<file path="src/rtl/covid_key_pkg.sv">
// rtl/covid_key_pkg.sv - shared types for the covid key event transmitter
// Purpose: key event byte layout, UART byte transmitter state encoding and the
//          debounce length used when g_simulation=1.
// Build option: KEY_TX_PARITY_EN adds the ST_PARITY state to t_tx_state.
package covid_key_pkg;

    localparam int c_SIM_DEBOUNCE = 16;

    typedef struct packed {
        logic       press;
        logic [2:0] rsvd;
        logic [3:0] idx;
    } t_key_event;

    typedef enum logic [2:0] {
        ST_IDLE,
        ST_START,
        ST_DATA,
`ifdef KEY_TX_PARITY_EN
        ST_PARITY,
`endif
        ST_STOP
    } t_tx_state;

endpackage

</file>
<file path="src/rtl/covid_uart_tx_byte.sv">
// rtl/covid_uart_tx_byte.sv - UART byte transmitter with valid/ready byte input
// Purpose: sends one byte per frame: start, 8 data bits LSB first, optional even
//          parity (KEY_TX_PARITY_EN), stop. Every bit lasts g_clk_div cycles.
// Ports:
//   clk_i       system clock
//   rst_i       synchronous reset, active high
//   s_tdata_i   byte to send
//   s_tvalid_i  byte available
//   s_tready_o  byte taken this cycle (only in IDLE or at the end of STOP)
//   txd_o       registered serial line, idle high
//   busy_o      frame in progress
module covid_uart_tx_byte
    import covid_key_pkg::*;
#(
    parameter int g_clk_div = 104
) (
    input  logic       clk_i,
    input  logic       rst_i,
    input  logic [7:0] s_tdata_i,
    input  logic       s_tvalid_i,
    output logic       s_tready_o,
    output logic       txd_o,
    output logic       busy_o
);

    localparam int              c_cw      = (g_clk_div > 1) ? $clog2(g_clk_div) : 1;
    localparam logic [c_cw-1:0] c_div_max = c_cw'(g_clk_div - 1);

    t_tx_state       state_q, state_d;
    logic [c_cw-1:0] cnt_q, cnt_d;
    logic [2:0]      bit_q, bit_d;
    logic [7:0]      sh_q, sh_d;
    logic            txd_q, txd_d;
    logic            bit_end;
`ifdef KEY_TX_PARITY_EN
    logic            par_q, par_d;
`endif

    always_comb begin
        state_d    = state_q;
        cnt_d      = cnt_q;
        bit_d      = bit_q;
        sh_d       = sh_q;
        s_tready_o = 1'b0;
`ifdef KEY_TX_PARITY_EN
        par_d      = par_q;
`endif
        bit_end = (cnt_q == c_div_max);
        if (state_q != ST_IDLE) begin
            cnt_d = bit_end ? '0 : cnt_q + c_cw'(1);
        end

        unique case (state_q)
            ST_IDLE: begin
                cnt_d = '0;
                if (s_tvalid_i) begin
                    s_tready_o = 1'b1;
                    sh_d       = s_tdata_i;
`ifdef KEY_TX_PARITY_EN
                    par_d      = ^s_tdata_i;
`endif
                    state_d    = ST_START;
                end
            end
            ST_START: begin
                if (bit_end) begin
                    state_d = ST_DATA;
                    bit_d   = '0;
                end
            end
            ST_DATA: begin
                if (bit_end) begin
                    sh_d  = {1'b0, sh_q[7:1]};
                    bit_d = bit_q + 3'd1;
                    if (bit_q == 3'd7) begin
`ifdef KEY_TX_PARITY_EN
                        state_d = ST_PARITY;
`else
                        state_d = ST_STOP;
`endif
                    end
                end
            end
`ifdef KEY_TX_PARITY_EN
            ST_PARITY: begin
                if (bit_end) state_d = ST_STOP;
            end
`endif
            ST_STOP: begin
                // A waiting byte goes straight into START so consecutive
                // frames carry no idle gap after the stop bit.
                if (bit_end) begin
                    if (s_tvalid_i) begin
                        s_tready_o = 1'b1;
                        sh_d       = s_tdata_i;
`ifdef KEY_TX_PARITY_EN
                        par_d      = ^s_tdata_i;
`endif
                        state_d    = ST_START;
                    end else begin
                        state_d = ST_IDLE;
                    end
                end
            end
            default: state_d = ST_IDLE;
        endcase

        // Line level follows the next state so txd_o changes on the same
        // edge as the state register.
        unique case (state_d)
            ST_START:  txd_d = 1'b0;
            ST_DATA:   txd_d = sh_d[0];
`ifdef KEY_TX_PARITY_EN
            ST_PARITY: txd_d = par_d;
`endif
            default:   txd_d = 1'b1;
        endcase
    end

    always_ff @(posedge clk_i) begin
        if (rst_i) begin
            state_q <= ST_IDLE;
            cnt_q   <= '0;
            bit_q   <= '0;
            sh_q    <= '0;
            txd_q   <= 1'b1;
`ifdef KEY_TX_PARITY_EN
            par_q   <= 1'b0;
`endif
        end else begin
            state_q <= state_d;
            cnt_q   <= cnt_d;
            bit_q   <= bit_d;
            sh_q    <= sh_d;
            txd_q   <= txd_d;
`ifdef KEY_TX_PARITY_EN
            par_q   <= par_d;
`endif
        end
    end

    assign txd_o  = txd_q;
    assign busy_o = (state_q != ST_IDLE);

endmodule

</file>
<file path="src/rtl/covid_key_event_tx.sv">
// rtl/covid_key_event_tx.sv - debounced front-panel key events sent as UART frames
// Purpose: synchronises and debounces g_num_keys buttons, turns each accepted
//          level change into a {press,000,idx} byte, queues it and transmits it.
// Build option: KEY_TX_PARITY_EN selects 8E1 frames instead of 8N1.
// Ports:
//   clk_sys_i    system clock
//   rst_i        synchronous reset, active high
//   keys_i       raw button levels, 1 = pressed
//   enable_i     0: level changes are tracked but not queued
//   ovf_clr_i    clears ovf_o (an overflow in the same cycle wins)
//   txd_o        UART line, idle high
//   busy_o       frame in progress or queue not empty
//   ovf_o        sticky event-dropped flag
//   key_state_o  debounced key levels
module covid_key_event_tx
    import covid_key_pkg::*;
#(
    parameter int g_num_keys        = 8,
    parameter int g_clk_div         = 104,
    parameter int g_debounce_cycles = 120000,
    parameter int g_fifo_depth      = 8,
    parameter int g_simulation      = 0
) (
    input  logic                  clk_sys_i,
    input  logic                  rst_i,
    input  logic [g_num_keys-1:0] keys_i,
    input  logic                  enable_i,
    input  logic                  ovf_clr_i,
    output logic                  txd_o,
    output logic                  busy_o,
    output logic                  ovf_o,
    output logic [g_num_keys-1:0] key_state_o
);

    localparam int               c_db     = (g_simulation != 0) ? c_SIM_DEBOUNCE : g_debounce_cycles;
    localparam int               c_dbw    = (c_db > 1) ? $clog2(c_db) : 1;
    localparam logic [c_dbw-1:0] c_db_max = c_dbw'(c_db - 1);
    // Queue depth must be a power of two, at least 2.
    localparam int               c_aw     = (g_fifo_depth > 1) ? $clog2(g_fifo_depth) : 1;

    logic [g_num_keys-1:0] sync1_q, sync2_q;
    logic [g_num_keys-1:0] key_lvl_q, key_lvl_d;
    logic [g_num_keys-1:0] pend_q, pend_d;
    logic [g_num_keys-1:0] press_q, press_d;
    logic [c_dbw-1:0]      db_cnt_q [g_num_keys];
    logic [c_dbw-1:0]      db_cnt_d [g_num_keys];
    logic [g_num_keys-1:0] grant;

    t_key_event            evt;
    t_key_event            mem_q [g_fifo_depth];
    logic [c_aw:0]         wr_ptr_q, wr_ptr_d, rd_ptr_q, rd_ptr_d;
    logic                  full, empty, push, drop, pop;
    logic                  ovf_q, ovf_d;
    logic                  tx_busy;
    logic [7:0]            head_byte;

    assign empty = (wr_ptr_q == rd_ptr_q);
    assign full  = (wr_ptr_q[c_aw] != rd_ptr_q[c_aw]) &&
                   (wr_ptr_q[c_aw-1:0] == rd_ptr_q[c_aw-1:0]);

    // Lowest pending index wins the single enqueue slot.
    assign grant = pend_q & (~pend_q + g_num_keys'(1));

    always_comb begin
        key_lvl_d = key_lvl_q;
        pend_d    = pend_q & ~grant;
        press_d   = press_q;
        evt       = '0;
        for (int k = 0; k < g_num_keys; k++) begin
            db_cnt_d[k] = db_cnt_q[k];
            if (grant[k]) begin
                evt.idx   = 4'(k);
                evt.press = press_q[k];
            end
        end
        push = (|pend_q) && !full;
        drop = (|pend_q) && full;

        // The counter runs while the synced level disagrees with the accepted
        // level and restarts whenever they agree again. A new flip overrides a
        // still-pending event of the same key, including one granted this cycle.
        for (int k = 0; k < g_num_keys; k++) begin
            if (sync2_q[k] != key_lvl_q[k]) begin
                if (db_cnt_q[k] == c_db_max) begin
                    db_cnt_d[k]  = '0;
                    key_lvl_d[k] = sync2_q[k];
                    if (enable_i) begin
                        pend_d[k]  = 1'b1;
                        press_d[k] = sync2_q[k];
                    end
                end else begin
                    db_cnt_d[k] = db_cnt_q[k] + c_dbw'(1);
                end
            end else begin
                db_cnt_d[k] = '0;
            end
        end

        wr_ptr_d = push ? wr_ptr_q + (c_aw+1)'(1) : wr_ptr_q;
        rd_ptr_d = pop  ? rd_ptr_q + (c_aw+1)'(1) : rd_ptr_q;

        ovf_d = ovf_q;
        if (ovf_clr_i) ovf_d = 1'b0;
        if (drop)      ovf_d = 1'b1;
    end

    always_ff @(posedge clk_sys_i) begin
        if (rst_i) begin
            sync1_q   <= '0;
            sync2_q   <= '0;
            key_lvl_q <= '0;
            pend_q    <= '0;
            press_q   <= '0;
            wr_ptr_q  <= '0;
            rd_ptr_q  <= '0;
            ovf_q     <= 1'b0;
            for (int k = 0; k < g_num_keys; k++) db_cnt_q[k] <= '0;
        end else begin
            sync1_q   <= keys_i;
            sync2_q   <= sync1_q;
            key_lvl_q <= key_lvl_d;
            pend_q    <= pend_d;
            press_q   <= press_d;
            wr_ptr_q  <= wr_ptr_d;
            rd_ptr_q  <= rd_ptr_d;
            ovf_q     <= ovf_d;
            for (int k = 0; k < g_num_keys; k++) db_cnt_q[k] <= db_cnt_d[k];
        end
    end

    always_ff @(posedge clk_sys_i) begin
        if (push) mem_q[wr_ptr_q[c_aw-1:0]] <= evt;
    end

    assign head_byte = mem_q[rd_ptr_q[c_aw-1:0]];

    covid_uart_tx_byte #(
        .g_clk_div (g_clk_div)
    ) u_uart_tx (
        .clk_i      (clk_sys_i),
        .rst_i      (rst_i),
        .s_tdata_i  (head_byte),
        .s_tvalid_i (!empty),
        .s_tready_o (pop),
        .txd_o      (txd_o),
        .busy_o     (tx_busy)
    );

    assign busy_o      = tx_busy || !empty;
    assign ovf_o       = ovf_q;
    assign key_state_o = key_lvl_q;

endmodule

</file>
<file path="config.mk">
export PLATFORM = asap7
export DESIGN_NAME = covid_key_event_tx
export DESIGN_NICKNAME = d
export VERILOG_FILES = /design/src/rtl/covid_key_pkg.sv /design/src/rtl/covid_uart_tx_byte.sv /design/src/rtl/covid_key_event_tx.sv
export SDC_FILE = /design/constraint.sdc
export NUM_CORES = 1
export LEC_CHECK = 0
export BUFFER_PORTS_ARGS = -buffer_cell BUFx4_ASAP7_75t_R
export CAP_MARGIN = 15
export CELL_PAD_IN_SITES_DETAIL_PLACEMENT = 1
export CELL_PAD_IN_SITES_GLOBAL_PLACEMENT = 1
export CORE_ASPECT_RATIO = 1.5
export CORE_MARGIN = 1.2
export CORE_UTILIZATION = 55
export CORNER = TC
export DETAILED_ROUTE_END_ITERATION = 6
export HOLD_SLACK_MARGIN = 10.0
export PLACE_DENSITY = 0.86
export SLEW_MARGIN = 20
export SYNTH_ARGS = -nofsm -noshare
export SYNTH_HDL_FRONTEND = slang
export SYNTH_HIERARCHICAL = 1
export SYNTH_MINIMUM_KEEP_SIZE = 0
export SYNTH_SLANG_ARGS = --single-unit
</file>
<file path="constraint.sdc">
# times in ps, capacitances in fF
create_clock -name clk_sys_i -period 1050 [get_ports clk_sys_i]
set_input_delay 52.5 -clock clk_sys_i [delete_from_list [all_inputs] [get_ports clk_sys_i]]
set_output_delay 52.5 -clock clk_sys_i [all_outputs]
set_load 0.5 [all_outputs]
</file>
[Yosys cells after proc, flatten, opt, wreduce, memory -nomap -nowiden]
Memories as Yosys holds them, arrays and structs flattened. A register that Yosys moved wholly into a read port is not among the register bits.
Index checks and enable logic that the tools add are counted.
Word-level totals
  register bits: 71
  RAM bits: 176
  memories: 2
Memory list
  db_cnt_q: depth 8, width 17, rd ports 8, clocked after Yosys merged registers in 0, wr ports 8, line covid_key_event_tx.sv:45  | logic [c_dbw-1:0] db_cnt_q [g_num_keys];
  mem_q: depth 8, width 5, rd ports 1, clocked after Yosys merged registers in 1, wr ports 1, line covid_key_event_tx.sv:50  | t_key_event mem_q [g_fifo_depth];
Cells by class
  add/subtract/negate cells: 13
  eq/ne operators: 29
  multiplexer cells: 91
  bitwise logic cells: 12
  reduce and logical (&&, ||, !) cells: 31
Operators with widths (number)
  two-way mux 17 bit: 24
  adder 17 x 1 -> 17 bit (second input constant): 8
  equality test 17 bit (second input constant): 8
  two-way mux 1 bit: 43
  AND reduction 3 bit: 10
  two-way mux 3 bit: 9
  two-way mux 4 bit: 6
  two-way mux 8 bit: 3
  case mux 8 bit (3 select lines): 1
  bitwise AND 8 bit: 2
  inverter 8 bit: 2
  AND reduction 2 bit: 8
  case mux 3 bit (4 select lines): 1
  equality test 3 x 2 -> 1 bit (second input constant): 3
  != test 1 bit: 9
  adder 4 x 1 -> 4 bit (second input constant): 2
  adder 8 x 1 -> 8 bit (second input constant): 1
  bitwise OR 1 bit: 8
  OR reduction 8 bit: 1
  adder 7 x 1 -> 7 bit (second input constant): 1
  equality test 7 bit (second input constant): 1
  two-way mux 7 bit: 1
  equality test 3 x 1 -> 1 bit (second input constant): 2
  != test 2 x 1 -> 1 bit (second input constant): 3
  13 further kinds: 19

[Longest topological paths before layout]
Gate-level depths: netlist (run 1).
  depth in word-level cells: 11
  depth in mapped cells: 11
  mapped depth without buffers: 9

[Cells and area by module]
The synthesis (run 1) kept the hierarchy.
By module, submodules not included
  covid_key_event_tx: times used 1, cells an instance 1064, area an instance 141.922 um^2, seq. area each 64.152 um^2
  covid_uart_tx_byte: times used 1, cells an instance 152, area an instance 19.348 um^2, seq. area each 6.124 um^2

[Worst setup path after synthesis (run 1)]
No wires, ideal clock.
  kind: flip-flop to flip-flop
  start point: register wr_ptr_q[2]
  end point: register rd_ptr_q[3]
  library setup time: 17.3 ps
  arrival time: 353.4 ps
  setup slack: 679.3 ps
  cell stages (with the launch flop): 12
  clock period less this slack: 370.7 ps
  cell sequence: DFFHQNx1 -> BUFx2 -> XNOR2x2 -> AND3x1 -> NAND2x1 -> BUFx2 -> OA21x2 -> INVx1 -> OR3x1 -> OR2x2 -> XOR2x2 -> AND2x2
On the way
  longest elaborated chain between the ends: 4
RTL lines
  from (decl): line covid_key_event_tx.sv:51  | logic [c_aw:0] wr_ptr_q, wr_ptr_d, rd_ptr_q, rd_ptr_d;
  from (signal assigned): line covid_key_event_tx.sv:124  | wr_ptr_q <= wr_ptr_d;
  equality test 4 bit (*): line covid_key_event_tx.sv:57  | assign empty = (wr_ptr_q == rd_ptr_q);
  two-way mux 1 bit (*): line covid_uart_tx_byte.sv:56, covid_uart_tx_byte.sv:93
  two-way mux 1 bit: line covid_uart_tx_byte.sv:92  | if (bit_end) begin
  case mux 1 bit (2 select lines) (*): line covid_uart_tx_byte.sv:53  | unique case (state_q)
  via pop: line covid_key_event_tx.sv:52  | logic full, empty, push, drop, pop;
  to (signal assigned): line covid_key_event_tx.sv:125  | rd_ptr_q <= rd_ptr_d;
  to (decl): line covid_key_event_tx.sv:51
The timed path passes the listed nets; every way through them passes the cells marked *.
A chain may end at the register's enable or synchronous reset.

[Worst setup path after layout (run 1)]
  start point: register wr_ptr_q[2]
  end point: output busy_o
On the way
  longest elaborated chain between the ends: 3
RTL lines
  equality test 4 bit: line covid_key_event_tx.sv:57
  logical NOT 1 bit: line covid_key_event_tx.sv:149  | assign busy_o = tx_busy || !empty;
  logical OR 1 bit: line covid_key_event_tx.sv:149
  to (decl): line covid_key_event_tx.sv:30  | output logic busy_o,
Every way passes these cells.

==> run metrics, run 1 <==
drt drc 0; setup TNS 0 ps; Worst EP arrival 373 ps; Seq pwr share 52.3%; critical path startpoint category flip-flop; max-slew violation count 0; Starting Density 55.7%; post-synthesis simple-gate area fraction 34.5%; post-synthesis adder-cell area fraction 0%; clk_skew 6.85 ps; Die X 16.4 µm; share of cells above drive strength 1 27.8%; Max Root-Sink Buffers 3; clock root cell BUFx4; Clock Latency Late Sink 99 ps; Yosys reg bits 241; fmax 2.35 GHz; Setup crit end kind primary output; Compound-Gate Fraction of Synth Area 12.8%; violation count after the first detailed-route iteration 186; Rel. slew slack 47.1%; Hold/Removal Path Class in -> reg; Mapped Cells 1216; Cell Area, Synth 161 µm²; synth unique cells 39; Sw Ratio 23.4%; RSZ-0062 raised after global routing false; Clock Power Share 34.9%; vias in the first global route 10300; r2r setup slk 651 ps; most common cell after layout, fill and taps aside DFFHQNx1; Comb power frac 12.8%; number of max-cap violations 0; Port Buf Inserts 22; CTS tree built; largest net degree at the start of global routing 36; Internal 0.436 mW; Layout Nets 1263; Worst Tran Pin Value 169 ps; utilization after layout 59.6%; Hold Path Depth 5; Die Footprint 383 µm²; Setup Fix Bufs, Post-CTS 0; R2R Path End rd_ptr_q[3]; DP HPWL 1.93 mm; gr ovfl total 0; GPL Wtd Cong 0.543; CTS-repair resized insts 0; post-layout minimum cycle time 425 ps; CTS Buf Count 27; FF-to-FF path depth 9; DR vias/cell 7.18; CTS clk-pin slew, worst paths 16 ps; CP max FO 19; final hold viol count 0; largest family of logic cells by synthesized area simple AND/OR/NAND/NOR gates; worst vdd ir 1.12 mV; # IOs 23; Hold EP ovf_o; final WL 2.71 mm; register area share after synthesis 43.6%; vias 10200; Critical Path RT 998 ps; Yosys warning total 33; die height 23.4 µm; Setup Viol. Count Final 0; leakage power 160 nW; Pwr Density 3300 nW/µm²; status complete, no violations; Routed Antenna Nets 0; Hold WS 19.5 ps; Clock Sinks 241; reg2reg start wr_ptr_q[2]; All-Layer GR Usage 8.53%; First-pass DRT Iterations 4; synthesized-area fraction occupied by xor and xnor cells 3.88%; wire per inst 1.91 µm; Mapped Avg Cell Area 0.133 µm²; final period utilization 40.5%; Layout area overhead 7.03%; core area 290 µm²; ANT cells 0; Net Switching 0.133 mW; commonest cells after routing, fill and taps aside 241 x DFFHQNx1, 151 x NAND2x1, 134 x AND3x1; cts hold-fix bufs 21; first-pass GRT wire length 4.57 mm; H-tree depth 1; Crit Path Category reg -> out; Rows 77; hold path start ovf_clr_i
## worst max path at each step
stage | start | end | slack [ps] | cells after the start
floorplan | wr_ptr_q[2] | rd_ptr_q[3] | 679 | 11
CTS | wr_ptr_q[2] | busy_o | 621 | 5
global route | wr_ptr_q[2] | busy_o | 607 | 5
detailed placement | rst_i | db_cnt_q[0][50] | 616 | 7
global placement | rst_i | db_cnt_q[0][50] | 621 | 7
finish | wr_ptr_q[2] | busy_o | 625 | 5
## state kept, by name, summed over array words and instances, names as in the netlist, named ones only
name	cells
wr_ptr_q	4
sync1_q	8
u_uart_tx/sh_q	8
db_cnt_q	136
press_q	8
ovf_o	1
u_uart_tx/txd_o	1
rd_ptr_q	4
key_state_o	8
u_uart_tx/bit_q	3
sync2_q	8
pend_q	8
mem_q	32
u_uart_tx/state_q	2
u_uart_tx/cnt_q	7
## layer usage
layer  wire [µm]  GRT usage [%]  part of all wire (%)  vias up
M7             0              0                     0        -
M4           112           1.57                   4.1       43
M3          1540           20.4                    57      237
M6             0              0                     0        2
M5            50           1.76                   1.8        2
M2          1000           16.9                    37     5622
M1             -              -                     -     4256
## power groups by stage
stage,sequential [mW],clock (mW),combinational (mW)
global route,0.298,0.210,0.0765
CTS,0.298,0.201,0.0727
floorplan,0.302,0,0.0661
detailed placement,0.307,0,0.0712
global placement,0.306,0,0.0704
finish,0.298,0.199,0.0729
## per-stage QoR
| stage | worst slack (ps) | total power, mW | area [µm²] | cells |
|---|---|---|---|---|
| CTS | 621 | 0.571 | 172 | 1407 |
| finish | 625 | 0.569 | 173 | 1415 |
| global placement | 621 | 0.377 | 164 | 1347 |
| detailed placement | 616 | 0.378 | 164 | 1347 |
| floorplan | 679 | 0.368 | 161 | 1219 |
| global route | 607 | 0.584 | 173 | 1415 |
## Yosys cell counts (all sizes together)
| master | instances | area share (%) |
|---|---|---|
| NAND2 | 151 | 8.2 |
| AO211 | 1 | 0.14 |
| AO32 | 9 | 0.65 |
| AND4 | 15 | 0.96 |
| OA211 | 27 | 2.0 |
| AO221 | 9 | 0.81 |
| AND2 | 66 | 3.6 |
| OR2 | 49 | 2.7 |
| AOI22 | 1 | 0.090 |
| AO21 | 17 | 0.92 |
| OR4 | 36 | 2.3 |
| BUF | 49 | 2.4 |
| OR5 | 34 | 2.5 |
| XOR2 | 27 | 2.7 |
| AOI211 | 5 | 0.54 |
| NOR2 | 33 | 2.0 |
| OAI21 | 34 | 2.5 |
| NOR3 | 7 | 0.70 |
| AOI21 | 14 | 1.0 |
| AND5 | 5 | 0.36 |
| OR3 | 67 | 3.7 |
| DFFHQN | 241 | 44 |
| AO31 | 1 | 0.14 |
| AND3 | 139 | 7.6 |
| OAI22 | 2 | 0.18 |
| OA31 | 1 | 0.14 |
| XNOR2 | 12 | 1.2 |
| INV | 103 | 2.8 |
| TIELO | 1 | 0.027 |
| OA21 | 60 | 3.8 |
## worst max-delay path, cell delays in order (launching register included)
cell	delay [ps]
DFFHQNx1	79
XNOR2x2	45
AND3x1	22
NAND2x1	61
OR2x2	41
BUFx4	24
## layout make-up
| cell class | instances | area [µm²] |
|---|---|---|
| Timing Repair Buffer | 52 | 4.45 |
| Inverter | 103 | 4.51 |
| Tie cell | 4 | 0.175 |
| Tap cell | 154 | 4.49 |
| Multi-Input combinational cell | 822 | 82.6 |
| Fill cell | 2035 | 117 |
| Sequential cell | 241 | 70.3 |
| Clock buffer | 39 | 6.09 |
## kinds of logic after synthesis
| group | after synthesis |
|---|---|
| simple gates | 602 |
| compound gates | 181 |
| flops | 241 |
| other cells | 1 |
| buf+inv | 152 |
| xor+xnor | 39 |
Power figures use the tool's default switching activity.
==> run 2: changes to the inputs <==
ABC_AREA = 1   (was default)
CORE_UTILIZATION = 46   (was 55)
PLACE_DENSITY = 0.77   (was 0.86)
clock period = 385 ps   (was 1050 ps; I/O delays follow)
==> run metrics, run 2 <==
status complete, no violations; Layout Nets 1438; synth unique cells 41; Crit Path Category reg -> reg; FF-to-FF path depth 9; final WL 2.84 mm; Clock Power Share 34.5%; vias in the first global route 11000; largest family of logic cells by synthesized area simple AND/OR/NAND/NOR gates; register area share after synthesis 39.6%; first-pass GRT wire length 4.87 mm; setup TNS 0 ps; most frequent cell after synthesis DFFHQNx1; largest net degree at the start of global routing 26; Max Root-Sink Buffers 3; die height 26.5 µm; share of cells above drive strength 1 18.6%; Synth top cells by count 241 x DFFHQNx1, 194 x INVx1, 155 x NAND2x1; gr ovfl total 0; Yosys warning total 33; Starting Density 46.7%; M2 wire length 1.11 mm; Rows 88; hold path start keys_i[7]; post-synth top area share 39.6%; final hold viol count 0; drt drc 0; Setup crit end kind flip-flop; Worst Tran Pin Value 136 ps; fmax 3.13 GHz; Die X 18.4 µm; max reg flops 136; clk_skew 7.21 ps; Mapped Cells 1372; CTS-repair resized insts 0; R2R Path End rd_ptr_q[3]; DP HPWL 2.12 mm; Hold EP sync1_q[7]; # placed instances 1553; CP max stage cell DFFHQNx1; Clock Sinks 241; RSZ-0062 raised after global routing false; post-synthesis simple-gate area fraction 34.7%; Comb power frac 13.1%; critical path startpoint category flip-flop; post-layout minimum cycle time 320 ps; # IOs 23; WL M4 97 µm; M3 wire length 1.60 mm; cell family with most CP delay simple AND/OR/NAND/NOR gates; Die Footprint 488 µm²; wire per inst 1.77 µm; DR vias/cell 6.55; H-tree depth 1; worst vdd ir 7.13 mV; Compound-Gate Fraction of Synth Area 16.4%; post-synthesis adder-cell area fraction 0%; largest area contributor in the netlist DFFHQNx1; Rel. slew slack 57.6%; reg2reg start wr_ptr_q[1]; Routed Antenna Nets 0; clock root cell BUFx8; CP max FO 5; final period utilization 83.0%; ANT cells 0; ys flop type DFFHQNx1; max-slew violation count 0; synthesized-area fraction occupied by xor and xnor cells 2.63%; leakage power 165 nW; CTS Buf Count 14; vias 10500; Yosys reg bits 241; Hold/Removal Path Class in -> reg; Pwr Density 8010 nW/µm²; largest reg by FF count db_cnt_q; CTS tree built; ranking of synthesized cells by area DFFHQNx1 40%, NAND2x1 7.6%, NOR2x1 7.1%, OAI21x1 5.2%, INVx1 4.8%; Worst EP arrival 387 ps; Mapped Avg Cell Area 0.129 µm²; Setup Viol. Count Final 0; CP cell instances XNOR2x2 > NAND3x1 > INVx1 > NAND2x1 > AND3x1 > AND3x1 > NAND2x1 > NAND2x1 > AND3x1; r2r setup slk 65 ps; Net Switching 0.380 mW; Sw Ratio 24.9%; Cell Area, Synth 177 µm²; Hold Path Depth 5; Critical Path RT 452 ps; Post-synth ARST share 0%; Internal 1.15 mW; CTS clk-pin slew, worst paths 17 ps; post-route insts no fill 1608; core area 380 µm²; Clock Latency Late Sink 83 ps; Port Buf Inserts 22; Seq pwr share 52.4%; GPL Wtd Cong 0.526; slowest stage delay, CP 71 ps; most common cell after layout, fill and taps aside DFFHQNx1; violation count after the first detailed-route iteration 133; commonest cells after routing, fill and taps aside 241 x DFFHQNx1, 194 x INVx1, 155 x NAND2x1; Layout area overhead 7.35%; First-pass DRT Iterations 4; worst path buffer plus inverter count 1; All-Layer GR Usage 7.19%; number of max-cap violations 0
## run 2: cell types whose count changed after synthesis, moves of 41 or more
| cell | delta |
|---|---|
| INVx1 | +91 |
| AND3x1 | -48 |
| AO21x1 | +70 |
| AOI21x1 | +48 |
| OR2x2 | -43 |
| OAI21x1 | +45 |
| OR3x1 | -41 |
| NOR2x1 | +119 |
## run 2: what timing repair did
item | CTS | global route
hold buffers | 33 | 0
setup buffers | 0 | 0
hold endpoints to repair | 38 | 0
## run 2: how the worst max path moves through the flow
stage | cells after the start | slack, ps | endpoint | startpoint
5_1_grt | 10 | 53 | u_uart_tx/txd_o | wr_ptr_q[1]
4_1_cts | 9 | 64 | rd_ptr_q[3] | wr_ptr_q[1]
3_5_place_dp | 9 | 65 | u_uart_tx/txd_o | wr_ptr_q[1]
3_3_place_gp | 9 | 71 | mem_q[2][4] | pend_q[2]
2_1_floorplan | 11 | 17 | rd_ptr_q[3] | wr_ptr_q[1]
6_report | 9 | 65 | rd_ptr_q[3] | wr_ptr_q[1]
## run 2: worst register-to-register path: cells and delay by family (launching register included)
family,cells,stage delay [ps]
buf+inv,1,19
xor+xnor,1,44
simple gates,7,171
flops,1,71
## run 2: cells by family after synthesis
logic type	count (synthesis)
buffers and inverters	231
DFF	241
and+or+nand+nor	601
AOI/OAI and AO/OA	269
other	1
xor gates and xnor gates	29
## run 2: final cells by class
type	count	area (µm²)
timing repair buffer	65	5.53
clock inverter	2	0.146
multi-input combinational	899	95.2
inverter	201	8.95
clock buffer	20	5.04
tap	176	5.13
fill	2460	189
tie	4	0.175
sequential	241	70.3
## run 2: power groups by stage
stage	sequential [mW]	clock, mW	combinational, mW
finish	0.799	0.526	0.200
global route	0.799	0.556	0.212
CTS	0.801	0.536	0.203
detailed placement	0.825	0	0.197
global placement	0.825	0	0.195
floorplan	0.823	0	0.175
## run 2: stage by stage
step	hold slack (ps)	utilization, %	setup WS [ps]	total power, mW	instance area, µm²
finish	15.3	50.2	65.3	1.53	190
global route	12.2	50.2	53.5	1.57	190
CTS	11.7	50.2	63.9	1.54	190
detailed placement	49.3	48.2	64.8	1.02	183
global placement	48.9	48.2	70.6	1.02	183
floorplan	14.0	-	17.3	0.998	178
## run 2: routing by layer
layer | GRT usage [%] | vias up | part of all wire, %
M3 | 17.2 | 172 | 56
M5 | 1.30 | 0 | 1.4
M6 | 0 | 0 | 0
M2 | 14.8 | 5833 | 39
M7 | 0 | - | 0
M1 | - | 4505 | -
M4 | 1.01 | 26 | 3.4
